File: src/rtl/branch_resolve_unit.sv
// -----------------------------------------------------------------------------
// branch_resolve_unit
//
// Purpose:
//   Resolves conditional branches in EX against the guess made at fetch by the
//   branch history table (BHT), and drives the writer side of the BHT update
//   interface. Each fetch's guess (BHT state and predicted next PC) rides
//   through IF/ID/EX shadow slots in lock-step with the core pipeline. At EX a
//   misprediction produces a registered PC redirect and flush, the wrong-path
//   shadow entries are killed, and a one-cycle RECOVER state discards the
//   fetch that was already in flight.
//
// Parameters:
//   ADDR_W  width of word-address PC values (instruction memory address width,
//           default 12)
//   CNT_W   width of the performance counters (only with BRU_PERF_CNT_EN)
//
// Ports:
//   clk, rst_n         clock, asynchronous active-low reset
//   pipe_en            core pipeline advance (0 = stall, shadow slots hold)
//   if_valid, if_pc_4, if_guess_pc, if_guess_state
//                      fetch slot contents and the BHT guess returned with it
//   ex_is_branch, ex_taken, ex_target
//                      branch information computed in EX
//   update_en, update_pc_4, update_pc_remote, update_state_old, branch_succ
//                      registered one-cycle BHT update strobe and payload
//   redirect_en, redirect_pc
//                      registered one-cycle PC redirect to fetch
//   flush              kill IF and ID in the core (same cycle as redirect_en)
//   busy               RECOVER state indicator
//   perf_branches, perf_mispredicts
//                      saturating event counters (only with BRU_PERF_CNT_EN)
//
// Configuration macro:
//   BRU_PERF_CNT_EN    when defined, adds the two performance counter outputs
// -----------------------------------------------------------------------------

module branch_resolve_unit #(
  parameter int ADDR_W = 12
`ifdef BRU_PERF_CNT_EN
  ,
  parameter int CNT_W = 32
`endif
) (
  input  logic              clk,
  input  logic              rst_n,
  input  logic              pipe_en,
  input  logic              if_valid,
  input  logic [ADDR_W-1:0] if_pc_4,
  input  logic [ADDR_W-1:0] if_guess_pc,
  input  logic [1:0]        if_guess_state,
  input  logic              ex_is_branch,
  input  logic              ex_taken,
  input  logic [ADDR_W-1:0] ex_target,
  output logic              update_en,
  output logic [ADDR_W-1:0] update_pc_4,
  output logic [ADDR_W-1:0] update_pc_remote,
  output logic [1:0]        update_state_old,
  output logic              branch_succ,
  output logic              redirect_en,
  output logic [ADDR_W-1:0] redirect_pc,
  output logic              flush,
  output logic              busy
`ifdef BRU_PERF_CNT_EN
  ,
  output logic [CNT_W-1:0]  perf_branches,
  output logic [CNT_W-1:0]  perf_mispredicts
`endif
);

  typedef enum logic {
    RUN,
    RECOVER
  } state_t;

  state_t state;
  state_t state_next;

  // Shadow slot for the instruction currently in ID
  logic              id_valid;
  logic [ADDR_W-1:0] id_pc_4;
  logic [ADDR_W-1:0] id_guess_pc;
  logic [1:0]        id_guess_state;

  // Shadow slot for the instruction currently in EX
  logic              ex_valid;
  logic [ADDR_W-1:0] ex_pc_4;
  logic [ADDR_W-1:0] ex_guess_pc;
  logic [1:0]        ex_guess_state;

  logic              resolve;
  logic              mispredict;
  logic [ADDR_W-1:0] actual_pc;
  logic              fetch_accept;

  // Resolution only happens when the EX instruction actually leaves EX. A
  // non-branch also resolves: if its guess differs from pc_4 the BHT aliased
  // it onto a branch entry and fetch went the wrong way.
  always_comb begin
    resolve    = ex_valid & pipe_en & (state == RUN);
    actual_pc  = (ex_is_branch & ex_taken) ? ex_target : ex_pc_4;
    mispredict = resolve & (actual_pc != ex_guess_pc);
  end

  // While recovering, the instruction sitting in the fetch slot was fetched
  // before the redirect took effect, so it must not enter the shadow pipe.
  assign fetch_accept = if_valid & (state == RUN);

  // FSM state register
  always_ff @(posedge clk or negedge rst_n) begin
    if (!rst_n) begin
      state <= RUN;
    end else begin
      state <= state_next;
    end
  end

  // FSM next state: RECOVER lasts until one pipe_en=1 cycle has been consumed
  always_comb begin
    state_next = state;
    case (state)
      RUN: begin
        if (mispredict) begin
          state_next = RECOVER;
        end
      end
      RECOVER: begin
        if (pipe_en) begin
          state_next = RUN;
        end
      end
      default: begin
        state_next = RUN;
      end
    endcase
  end

  assign busy = (state == RECOVER);

  // Shadow pipe advances with the core; a mispredict kills both slots
  always_ff @(posedge clk or negedge rst_n) begin
    if (!rst_n) begin
      id_valid       <= 1'b0;
      id_pc_4        <= '0;
      id_guess_pc    <= '0;
      id_guess_state <= 2'b00;
      ex_valid       <= 1'b0;
      ex_pc_4        <= '0;
      ex_guess_pc    <= '0;
      ex_guess_state <= 2'b00;
    end else if (pipe_en) begin
      id_valid       <= fetch_accept & ~mispredict;
      id_pc_4        <= if_pc_4;
      id_guess_pc    <= if_guess_pc;
      id_guess_state <= if_guess_state;
      ex_valid       <= id_valid & ~mispredict;
      ex_pc_4        <= id_pc_4;
      ex_guess_pc    <= id_guess_pc;
      ex_guess_state <= id_guess_state;
    end
  end

  // Registered strobes and payloads; strobes are single-cycle pulses and the
  // payload registers capture only on a resolution so they stay stable.
  always_ff @(posedge clk or negedge rst_n) begin
    if (!rst_n) begin
      update_en        <= 1'b0;
      update_pc_4      <= '0;
      update_pc_remote <= '0;
      update_state_old <= 2'b00;
      branch_succ      <= 1'b0;
      redirect_en      <= 1'b0;
      redirect_pc      <= '0;
      flush            <= 1'b0;
    end else begin
      update_en   <= resolve & ex_is_branch;
      redirect_en <= mispredict;
      flush       <= mispredict;
      if (resolve) begin
        update_pc_4      <= ex_pc_4;
        update_pc_remote <= ex_target;
        update_state_old <= ex_guess_state;
        branch_succ      <= ex_taken;
        redirect_pc      <= actual_pc;
      end
    end
  end

`ifdef BRU_PERF_CNT_EN
  // Event counters follow the registered strobes and stick at all-ones
  always_ff @(posedge clk or negedge rst_n) begin
    if (!rst_n) begin
      perf_branches    <= '0;
      perf_mispredicts <= '0;
    end else begin
      if (update_en && (perf_branches != {CNT_W{1'b1}})) begin
        perf_branches <= perf_branches + 1'b1;
      end
      if (redirect_en && (perf_mispredicts != {CNT_W{1'b1}})) begin
        perf_mispredicts <= perf_mispredicts + 1'b1;
      end
    end
  end
`endif

endmodule

File: config.mk
export PLATFORM = ihp-sg13g2
export DESIGN_NAME = branch_resolve_unit
export DESIGN_NICKNAME = d
export VERILOG_FILES = /design/src/rtl/branch_resolve_unit.sv
export SDC_FILE = /design/constraint.sdc
export NUM_CORES = 1
export LEC_CHECK = 0
export ABC_AREA = 1
export ABC_CLOCK_PERIOD_IN_PS = 1600
export BUFFER_PORTS_ARGS = -buffer_cell sg13g2_buf_2
export CORE_ASPECT_RATIO = 1.4
export CORE_UTILIZATION = 29
export DETAILED_ROUTE_END_ITERATION = 8
export GPL_TIMING_DRIVEN = 0
export MAX_ROUTING_LAYER = Metal4
export PLACE_DENSITY = 0.55
export REMOVE_ABC_BUFFERS = 1
export SLEW_MARGIN = 15
export SYNTH_ARGS = -nofsm -noshare
export SYNTH_HDL_FRONTEND = slang
export SYNTH_SLANG_ARGS = --single-unit
File: constraint.sdc
create_clock -name clk -period 1.6 [get_ports clk]
set_input_delay 0.08 -clock clk [delete_from_list [all_inputs] [get_ports clk]]
set_output_delay 0.08 -clock clk [all_outputs]
set_load 0.03 [all_outputs]
# After elaboration in Yosys (flattened, before gate mapping)
# Cells that the tools add are included.
# word_totals
reg_bits,96
in_bits,44
# op_classes
n_eq_ne,1
n_mux,4
bitwise,10
# ops
operator,count
two-way mux 12 bit,1
inequality test 12 bit,1
AND 1 bit,8
two-way mux 1 bit,2
inverter 1 bit,2
case mux 1 bit (2 select lines),1

# Depth between registers and ports, before layout
# Gate-level depths: netlist of run 1.
# depth
word_depth,6
ltp_mapped,12
ltp_nobuf,12

# Worst setup path after synthesis of run 1
# Ideal clock, no wire load.
# synth_path
path_type,register -> register
startpoint,register state (netlist: busy)
endpoint,register redirect_pc[4]
setup_time_ns,0.123
t_arrival_ns,0.795
setup_slack_ns,0.682
path_stages_with_launch,6
n_path_buf,2
period_less_slack_ns,0.918
path_cell_list,dfrbpq_1 > inv_1 > nand3_1 > buf_8 > buf_2 > mux2_2
# synth_between
elab_chain_cells,2
# synth_lines
element,line,rtl
from (decl),76,state_t state;
from (signal assigned),114,state <= state_next;
inverter 1 bit,n/a,
AND 1 bit,100,resolve = ex_valid & pipe_en & (state == RUN);
to (signal assigned),184,redirect_pc <= actual_pc;
to (decl),61,"output logic [ADDR_W-1:0] redirect_pc,"
# Every way passes these cells.
# A chain may end at the register's enable or synchronous reset.

# Final worst setup path of run 1
# Same ends and word-level chain as after synthesis.

==> results by group, run 1 <==
Run status
  – Result of the run: finished with violations
  – Failing checks: max-fanout violations

Drt
  – Detailed router's first-iteration violation count: 68
  – DR WL Metal4: 38 um
  – Average routed wire per standard cell: 29.8 um
  – Wirelength, routed: 15400 um
  – Total routed wire length on the Metal2 layer: 7930 um
  – Remaining number of nets flagged by the antenna check after routing: 0
  – DR vias/cell: 5.64
  – DRC: 0
  – Vias: 2908
  – Number of search-and-repair iterations in the first detailed-routing pass: 4
  – Detail Route Metal3 WL: 7430 um

Placed design
  – Placed cell count: 461
  – Weighted congestion reported at the end of routability-driven placement: 0.656
  – Area of placed instances: 8300 um2
  – Final HPWL DP: 11800 um
  – Port Buffers: 86

STA
  – Transition at the pin with the smallest max-transition slack: 284 ps
  – Accumulated negative setup slack: 0 ps
  – Period utilisation layout: 86.7%
  – Clock period minus final worst setup slack: 1390 ps
  – RSZ-0062 raised after global routing: no
  – Total of endpoints with negative setup slack in the final report: 0
  – Worst setup skew after layout: 5.30 ps
  – Tightest slew margin relative to the limit: 88.7%
  – Count of final hold-check violations: 0
  – Pins over their fanout limit: 1
  – Total count of max-transition violations in the final report: 0
  – Fmax achieved: 721 MHz

Floorplanning
  – Ports: 87
  – Height of the die: 225 um
  – Die area: 38300 um2
  – Initial standard-cell utilization of the core: 29.8%
  – Area of the core: 25000 um2
  – Site Rows: 49
  – Width of the chip: 170 um
  – # Taps: 0

Hold path
  – Hold Crit Class: in2reg
  – Start point of the worst min-delay path: if_valid

GRT
  – Antenna violations before repair: 0
  – First-pass GRT wire length: 23700 um
  – Maximum number of pins on one net before global-route repair: 17
  – GR Util All Layers: 7.76%
  – Overall overflow remaining after global route: 0
  – Vias in the first global route: 3337

Setup path
  – Data required time at the worst endpoint: 1770 ps
  – Reg-to-Reg Start: busy
  – CP Launch Point: busy
  – Crit start category: register
  – Critical path class: reg2reg
  – Critical Path AT: 1560 ps
  – Largest fanout on the critical path: 8
  – Endpoint kind of the worst setup timing path: register

Pwr
  – Max IR drop VDD: 0.00591 V
  – Leakage power: 1030 nW
  – Power per cell area: 828 nW/um2

Clock tree
  – Source-to-sink clock delay at the later pin of the worst-skew pair: 290 ps
  – Number of setup buffers added after CTS: 0
  – TritonCTS Buffers: 17
  – Clock edge transition at the registers on the reported setup and hold paths: 30 ps
  – CTS H-tree depth: 4
  – CTS tree: built
  – Number of buffers on the longest clock path: 2
  – Num Clock Sinks: 96
  – Clock Root Buffer: sg13g2_buf_8

Synth
  – Synth unique cells: 18
  – Synth warn: 1
  – Part of the Yosys area used for sequential elements: 63.2%
  – Flop and latch count out of synthesis: 96
  – Post-Synthesis Cells: 352
  – Cell area after synthesis: 7440 um2
  – Avg Cell Area, Syn: 21.1 um2

Finish
  – P&R area growth vs syn: 30.0%
  – Final net count: 562
  – Most frequent cells in the layout: 96 x sg13g2_dfrbpq_1, 87 x sg13g2_buf_2, 67 x sg13g2_nand2_1
  – Inserted Diodes: 0
  – Final instance area: 9670 um2
  – Final cell count without fillers: 516
  – Most common cell after layout, fill and taps aside: sg13g2_dfrbpq_1
  – Share of cells above drive strength 1: 25.6%
  – Filler cell count: 1536

Run
  – Max-capacitance violation count: 0
==> what timing repair did <==
action | CTS | global route
resized for setup | 0 | 1
endpoints found under the hold margin | 38 | 0
endpoints found under the setup margin | 0 | 3
hold buffers | 38 | 0
==> state kept, by name, summed over array words and instances (netlist names) <==
name / flops
ex_guess_state: 2
update_pc_4: 12
ex_pc_4: 12
update_pc_remote: 12
id_pc_4: 12
update_en: 1
id_guess_state: 2
ex_guess_pc: 12
busy: 1
id_guess_pc: 12
update_state_old: 2
branch_succ: 1
ex_valid: 1
redirect_pc: 12
flush: 1
id_valid: 1
==> worst paths after layout <==
path,to,slack (ps),depth (start not counted)
setup / recovery,redirect_pc[4],210,7
hold / removal,id_valid,40,4
setup reg to reg,redirect_pc[4],210,7
hold reg to reg,ex_guess_pc[11],280,2
max in group asynchronous,redirect_pc[9],700,5
min in group asynchronous,update_state_old[1],140,2
==> layout make-up <==
cell class | count | area (um2) | area share (%)
multi-input cells | 210 | 2360 | 24.4
flip-flops and latches | 96 | 4700 | 48.6
repair buffers | 166 | 1710 | 17.6
inverters | 27 | 151 | 1.56
clock buffers | 17 | 749 | 7.75
==> metal layers <==
layer	vias up	part of all wire, %	GRT usage [%]
Metal5	-	0	-
Metal4	0	0.25	0
Metal3	10	48	9.78
Metal2	1337	52	13.0
Metal1	1561	-	-
==> synthesized netlist by cell type <==
library cell     count  share of area [%]
sg13g2_inv_1        25                1.8
sg13g2_buf_1        12                1.2
sg13g2_nor2_1        1              0.098
sg13g2_nand3_1      17                2.1
sg13g2_a21oi_1       1               0.12
sg13g2_mux2_1       54                 13
sg13g2_dfrbpq_1     96                 63
sg13g2_xnor2_1       6                1.2
sg13g2_o21ai_1      36                4.4
sg13g2_nand2_2      22                3.2
sg13g2_inv_2         2               0.20
sg13g2_nor2b_1       1               0.12
sg13g2_mux2_2        1               0.27
sg13g2_and3_1        1               0.17
sg13g2_buf_2         2               0.24
sg13g2_nand2_1      67                6.5
sg13g2_buf_8         5                1.6
sg13g2_nor2_2        3               0.44
==> cell families (layout without fill, tap and decap cells) <==
logic type | after synthesis | after routing | synth area share, %
buffers and inverters | 46 | 210 | 5.02
AO/OA/AOI/OAI | 37 | 37 | 4.51
multiplexers | 55 | 55 | 13.4
XOR/XNOR | 6 | 6 | 1.17
flip-flops | 96 | 96 | 63.2
AND/OR/NAND/NOR | 112 | 112 | 12.7
==> power by group <==
part           switching [W]  internal (W)  total [W]
sequential          0.000203       0.00405    0.00425
clock               0.000717       0.00149    0.00221
combinational       0.000890      0.000651    0.00154
total                0.00181       0.00620    0.00801
==> critical path, cell delays in order (launching register included) <==
cell and delay [ps]:
sg13g2_dfrbpq_1 180, sg13g2_inv_1 50, sg13g2_nand3_1 40, sg13g2_buf_1 150, sg13g2_buf_1 160, sg13g2_buf_1 220, sg13g2_buf_1 240, sg13g2_mux2_2 220
==> metrics by stage <==
step | util (%) | hold WS [ps] | total power [W] | setup WS [ps]
5_1_grt | 38.7 | 6.76 | 0.00832 | 60.5
2_1_floorplan | - | 152 | 0.00516 | -519
4_1_cts | 38.7 | 2.82 | 0.00810 | 89.5
3_3_place_gp | 32.0 | 252 | 0.00578 | -2280
6_report | 38.7 | 38.4 | 0.00801 | 212
3_5_place_dp | 33.2 | 257 | 0.00580 | -249
Note: power is estimated with default switching activity, not from simulation.
==> inputs of run 2 (changes only) <==
--- a/config.mk
+++ b/config.mk
@@ -7,13 +7,13 @@
 export LEC_CHECK = 0
 export ABC_AREA = 1
 export ABC_CLOCK_PERIOD_IN_PS = 1600
-export BUFFER_PORTS_ARGS = -buffer_cell sg13g2_buf_2
 export CORE_ASPECT_RATIO = 1.4
 export CORE_UTILIZATION = 29
 export DETAILED_ROUTE_END_ITERATION = 8
+export DONT_BUFFER_PORTS = 1
 export GPL_TIMING_DRIVEN = 0
 export MAX_ROUTING_LAYER = Metal4
-export PLACE_DENSITY = 0.55
+export PLACE_DENSITY = 0.51
 export REMOVE_ABC_BUFFERS = 1
 export SLEW_MARGIN = 15
 export SYNTH_ARGS = -nofsm -noshare
==> results by group, run 2 (synthesized netlist as in run 1, its figures left out) <==
Run status
  – Result of the run: finished with violations
  – Failing checks: negative hold slack, max-fanout violations

Finish
  – Share of cells above drive strength 1: 11.4%
  – Final net count: 484
  – Most common cell after layout, fill and taps aside: sg13g2_dfrbpq_1
  – Final instance area: 9300 um2
  – P&R area growth vs syn: 24.9%
  – Inserted Diodes: 0
  – Final cell count without fillers: 438
  – Most frequent cells in the layout: 96 x sg13g2_dfrbpq_1, 67 x sg13g2_nand2_1, 67 x sg13g2_dlygate4sd3_1

Clock tree
  – Clock Root Buffer: sg13g2_buf_8
  – CTS H-tree depth: 4
  – TritonCTS Buffers: 17
  – Clock edge transition at the registers on the reported setup and hold paths: 30 ps
  – Source-to-sink clock delay at the later pin of the worst-skew pair: 300 ps
  – Number of buffers on the longest clock path: 2
  – Num Clock Sinks: 96
  – CTS tree: built

Placed design
  – Area of placed instances: 7300 um2
  – Placed cell count: 344
  – Port Buffers: 0
  – Weighted congestion reported at the end of routability-driven placement: 0.630
  – Final HPWL DP: 9490 um

Run
  – Max-capacitance violation count: 0

GRT
  – Overall overflow remaining after global route: 0
  – Antenna violations before repair: 0
  – GR Util All Layers: 7.55%
  – Maximum number of pins on one net before global-route repair: 97
  – Vias in the first global route: 2943
  – First-pass GRT wire length: 22600 um

Drt
  – Detail Route Metal3 WL: 7150 um
  – Remaining number of nets flagged by the antenna check after routing: 0
  – Vias: 2586
  – DR vias/cell: 5.90
  – Total routed wire length on the Metal2 layer: 8710 um
  – Number of search-and-repair iterations in the first detailed-routing pass: 4
  – Wirelength, routed: 15900 um
  – Top layer in use: Metal4
  – DRC: 0
  – Detailed router's first-iteration violation count: 120
  – Average routed wire per standard cell: 36.2 um
  – DR WL Metal4: 3 um

Setup path
  – Critical Path AT: 1580 ps
  – Crit start category: register
  – Largest fanout on the critical path: 8
  – Data required time at the worst endpoint: 1770 ps
  – Critical path class: reg2reg
  – Endpoint kind of the worst setup timing path: register

STA
  – Worst setup skew after layout: 16.0 ps
  – Fmax achieved: 711 MHz
  – Total of endpoints with negative setup slack in the final report: 0
  – Tightest slew margin relative to the limit: 85.2%
  – Final Hold Slack: -10.0 ps
  – RSZ-0062 raised after global routing: no
  – Period utilisation layout: 87.9%
  – Transition at the pin with the smallest max-transition slack: 370 ps
  – Count of final hold-check violations: 9
  – Total count of max-transition violations in the final report: 0
  – Clock period minus final worst setup slack: 1410 ps
  – Pins over their fanout limit: 3

Floorplanning
  – Initial standard-cell utilization of the core: 29.8%
  – Height of the die: 225 um
  – Width of the chip: 170 um
  – # Taps: 0
  – Die area: 38300 um2
  – Area of the core: 25000 um2
  – Site Rows: 49
  – Ports: 87

Pwr
  – Max IR drop VDD: 0.0127 V
  – Leakage power: 1050 nW
  – Power per cell area: 831 nW/um2

Hold path
  – Hold Crit Class: in2async
run 2: final cells by class:
class	instances	area, um2
fillers	1535	15700
flip-flops and latches	96	4700
multi-input cells	210	2360
repair buffers	88	1330
clock buffers	17	749
inverters	27	151
run 2: worst max-delay path, stage by stage (launching register included):
cell and delay (ps):
sg13g2_dfrbpq_1 270, sg13g2_inv_1 90, sg13g2_nand3_1 60, sg13g2_buf_1 170
sg13g2_buf_1 230, sg13g2_buf_1 260, sg13g2_mux2_1 210
run 2: report_power, final:
group | total, W | switching, W | internal [W]
Sequential | 0.00478 | 0.000718 | 0.00406
Clock | 0.00221 | 0.000715 | 0.00150
Combinational | 0.000737 | 0.000292 | 0.000445
Total | 0.00772 | 0.00172 | 0.00600
run 2: metal layers:
| layer | vias to the layer above | track usage, % |
|---|---|---|
| Metal1 | 1394 | - |
| Metal3 | 2 | 8.96 |
| Metal5 | - | - |
| Metal2 | 1190 | 13.3 |
| Metal4 | 0 | 0 |
run 2: final timing paths:
check / startpoint / end / slack (ps) / cells past startpoint
max: busy / update_pc_remote[10] / 190 / 6
min: rst_n / redirect_pc[3] / -10 / 1
max reg2reg: busy / update_pc_remote[10] / 190 / 6
min reg2reg: id_pc_4[11] / ex_pc_4[11] / 290 / 2
max in group asynchronous: rst_n / id_guess_pc[9] / 910 / 2
min in group clk: ex_is_branch / redirect_pc[3] / 30 / 3
run 2: timing repair:
item | CTS | global route
setup endpoints to repair | 3 | 3
hold endpoints to repair | 164 | 65
hold buffers | 62 | 7
gates resized for setup | 1 | 2
setup buffers | 0 | 0
run 2: through the flow:
stage                     power (W)  TNS (ps)  hold slack [ps]  setup WS, ps  utilization (%)
after detailed placement    0.00538     -11.1              188         -4.09             29.2
after CTS                   0.00777         0             -115          60.6             36.3
final                       0.00772         0            -10.0           193             37.2
after floorplan             0.00516    -19090              152          -519                -
after global placement      0.00537    -61210              189         -1540             28.9
after global routing        0.00804         0             3.14          1.68             37.2
==> inputs of run 3 (changes only) <==
--- a/config.mk
+++ b/config.mk
@@ -12,7 +12,6 @@
 export DETAILED_ROUTE_END_ITERATION = 8
 export DONT_BUFFER_PORTS = 1
 export GPL_TIMING_DRIVEN = 0
-export MAX_ROUTING_LAYER = Metal4
 export PLACE_DENSITY = 0.51
 export REMOVE_ABC_BUFFERS = 1
 export SLEW_MARGIN = 15
==> results by group, run 3 (synthesized netlist as in run 1, its figures left out) <==
Finish
  – Inserted Diodes: 0
  – FF/Latch Area: 4700 um2
  – Multi-input logic area: 2360 um2
  – Most frequent cells in the layout: 96 x sg13g2_dfrbpq_1, 67 x sg13g2_nand2_1, 63 x sg13g2_dlygate4sd3_1
  – Share of cells above drive strength 1: 11.1%
  – Filler cell count: 1542
  – Most common cell after layout, fill and taps aside: sg13g2_dfrbpq_1
  – P&R area growth vs syn: 23.4%
  – Final net count: 479

Run
  – Max-capacitance violation count: 0

Setup path
  – Critical-path cell list: inv_1 -> nand3_1 -> buf_1 -> buf_1 -> buf_2 -> buf_2 -> mux2_1
  – Endpoint kind of the worst setup timing path: register
  – Largest fanout on the critical path: 8
  – Slowest stage cell, crit path: sg13g2_dfrbpq_1
  – Critical Path AT: 1590 ps
  – Largest stage delay on the critical path: 270 ps
  – Data required time at the worst endpoint: 1780 ps
  – Buffer and inverter count on the worst path: 5
  – Critical path's top delay family: buffers and inverters
  – Critical path class: reg2reg
  – Crit start category: register

STA
  – RSZ-0062 raised after global routing: no
  – Period utilisation layout: 88.1%
  – Accumulated negative setup slack: 0 ps
  – Pins over their fanout limit: 3
  – Clock period minus final worst setup slack: 1410 ps
  – Tightest slew margin relative to the limit: 82.5%
  – Fmax achieved: 710 MHz
  – Count of final hold-check violations: 0
  – Total of endpoints with negative setup slack in the final report: 0
  – Final Hold Slack: 28.0 ps
  – Total count of max-transition violations in the final report: 0
  – Worst setup skew after layout: 4.69 ps
  – Transition at the pin with the smallest max-transition slack: 438 ps

Clock tree
  – CTS H-tree depth: 4
  – Number of setup buffers added after CTS: 0
  – Source-to-sink clock delay at the later pin of the worst-skew pair: 300 ps
  – Clock Root Buffer: sg13g2_buf_8
  – CTS tree: built
  – Number of buffers on the longest clock path: 2
  – Clock edge transition at the registers on the reported setup and hold paths: 30 ps
  – Num Clock Sinks: 96
  – TritonCTS Buffers: 17

Hold path
  – Hold Crit Class: in2reg

Drt
  – Wirelength, routed: 15500 um
  – Vias: 2575
  – Number of search-and-repair iterations in the first detailed-routing pass: 4
  – DR vias/cell: 5.95
  – Remaining number of nets flagged by the antenna check after routing: 0
  – Average routed wire per standard cell: 35.8 um
  – Detailed router's first-iteration violation count: 109
  – DRC: 0

Floorplanning
  – Ports: 87
  – Site Rows: 49
  – Die area: 38300 um2
  – Area of the core: 25000 um2
  – Initial standard-cell utilization of the core: 29.8%
  – Width of the chip: 170 um
  – # Taps: 0
  – Height of the die: 225 um

GRT
  – Overall overflow remaining after global route: 0
  – Vias in the first global route: 2914
  – GR Util All Layers: 5.48%
  – Maximum number of pins on one net before global-route repair: 97
  – First-pass GRT wire length: 22600 um
  – Antenna violations before repair: 0

Placed design
  – Port Buffers: 0
  – Final HPWL DP: 9490 um
  – Weighted congestion reported at the end of routability-driven placement: 0.507

Run status
  – Result of the run: finished with violations
  – Failing checks: max-fanout violations

Pwr
  – Leakage power: 1060 nW
  – Max IR drop VDD: 0.0126 V
  – Power per cell area: 839 nW/um2
-- run 3: layer usage --
metal	global-route usage (%)	wire length, um	share of wire (%)
Metal4	0	18	0.12
Metal2	13.2	8330	54
Metal5	0	0	0
Metal3	9.09	7140	46
-- run 3: tightest hold or removal path: cells and delay by family --
| kind | cells | cell delay (ps) |
|---|---|---|
| muxes | 1 | 110 |
| and+or+nand+nor | 2 | 100 |
-- run 3: per-stage QoR --
stage	cell area (um2)	setup WS (ps)	std cells	util, %	power (W)
floorplan	7220	-519	333	-	0.00516
global placement	7220	-1540	333	28.9	0.00537
detailed placement	7300	-4.09	344	29.2	0.00538
CTS	9060	60.6	423	36.3	0.00777
global route	9180	55.6	433	36.8	0.00801
finish	9180	191	433	36.8	0.00771
-- run 3: worst paths after layout --
kind	startpoint	endpoint	slack (ps)	cells past startpoint
worst max register to register	busy	update_pc_remote[4]	190	7
worst min-delay path	ex_is_branch	redirect_pc[3]	30	3
min in group asynchronous	rst_n	id_pc_4[7]	70	1
worst max-delay path	busy	update_pc_remote[4]	190	7
max in group asynchronous	rst_n	id_pc_4[3]	910	1
worst min register to register	id_guess_pc[0]	ex_guess_pc[0]	290	2
-- run 3: final cells by class --
cell class                 instances  area share, %
multi-input combinational        210           25.7
timing repair buffer              83           13.2
clock buffer                      17           8.16
inverter                          27           1.64
sequential                        96           51.2
-- run 3: power by group --
part           switching [W]  internal (W)  total (W)
clock network       0.000713       0.00150    0.00221
registers           0.000716       0.00406    0.00477
logic               0.000288      0.000435   0.000722
total                0.00172       0.00599    0.00771
-- run 3: what timing repair did --
action / CTS / global route
setup endpoints to repair: 3 / 3
pin swaps: 0 / 0
hold buffers: 62 / 2
endpoints found under the hold margin: 164 / 85
gates resized for setup: 1 / 1
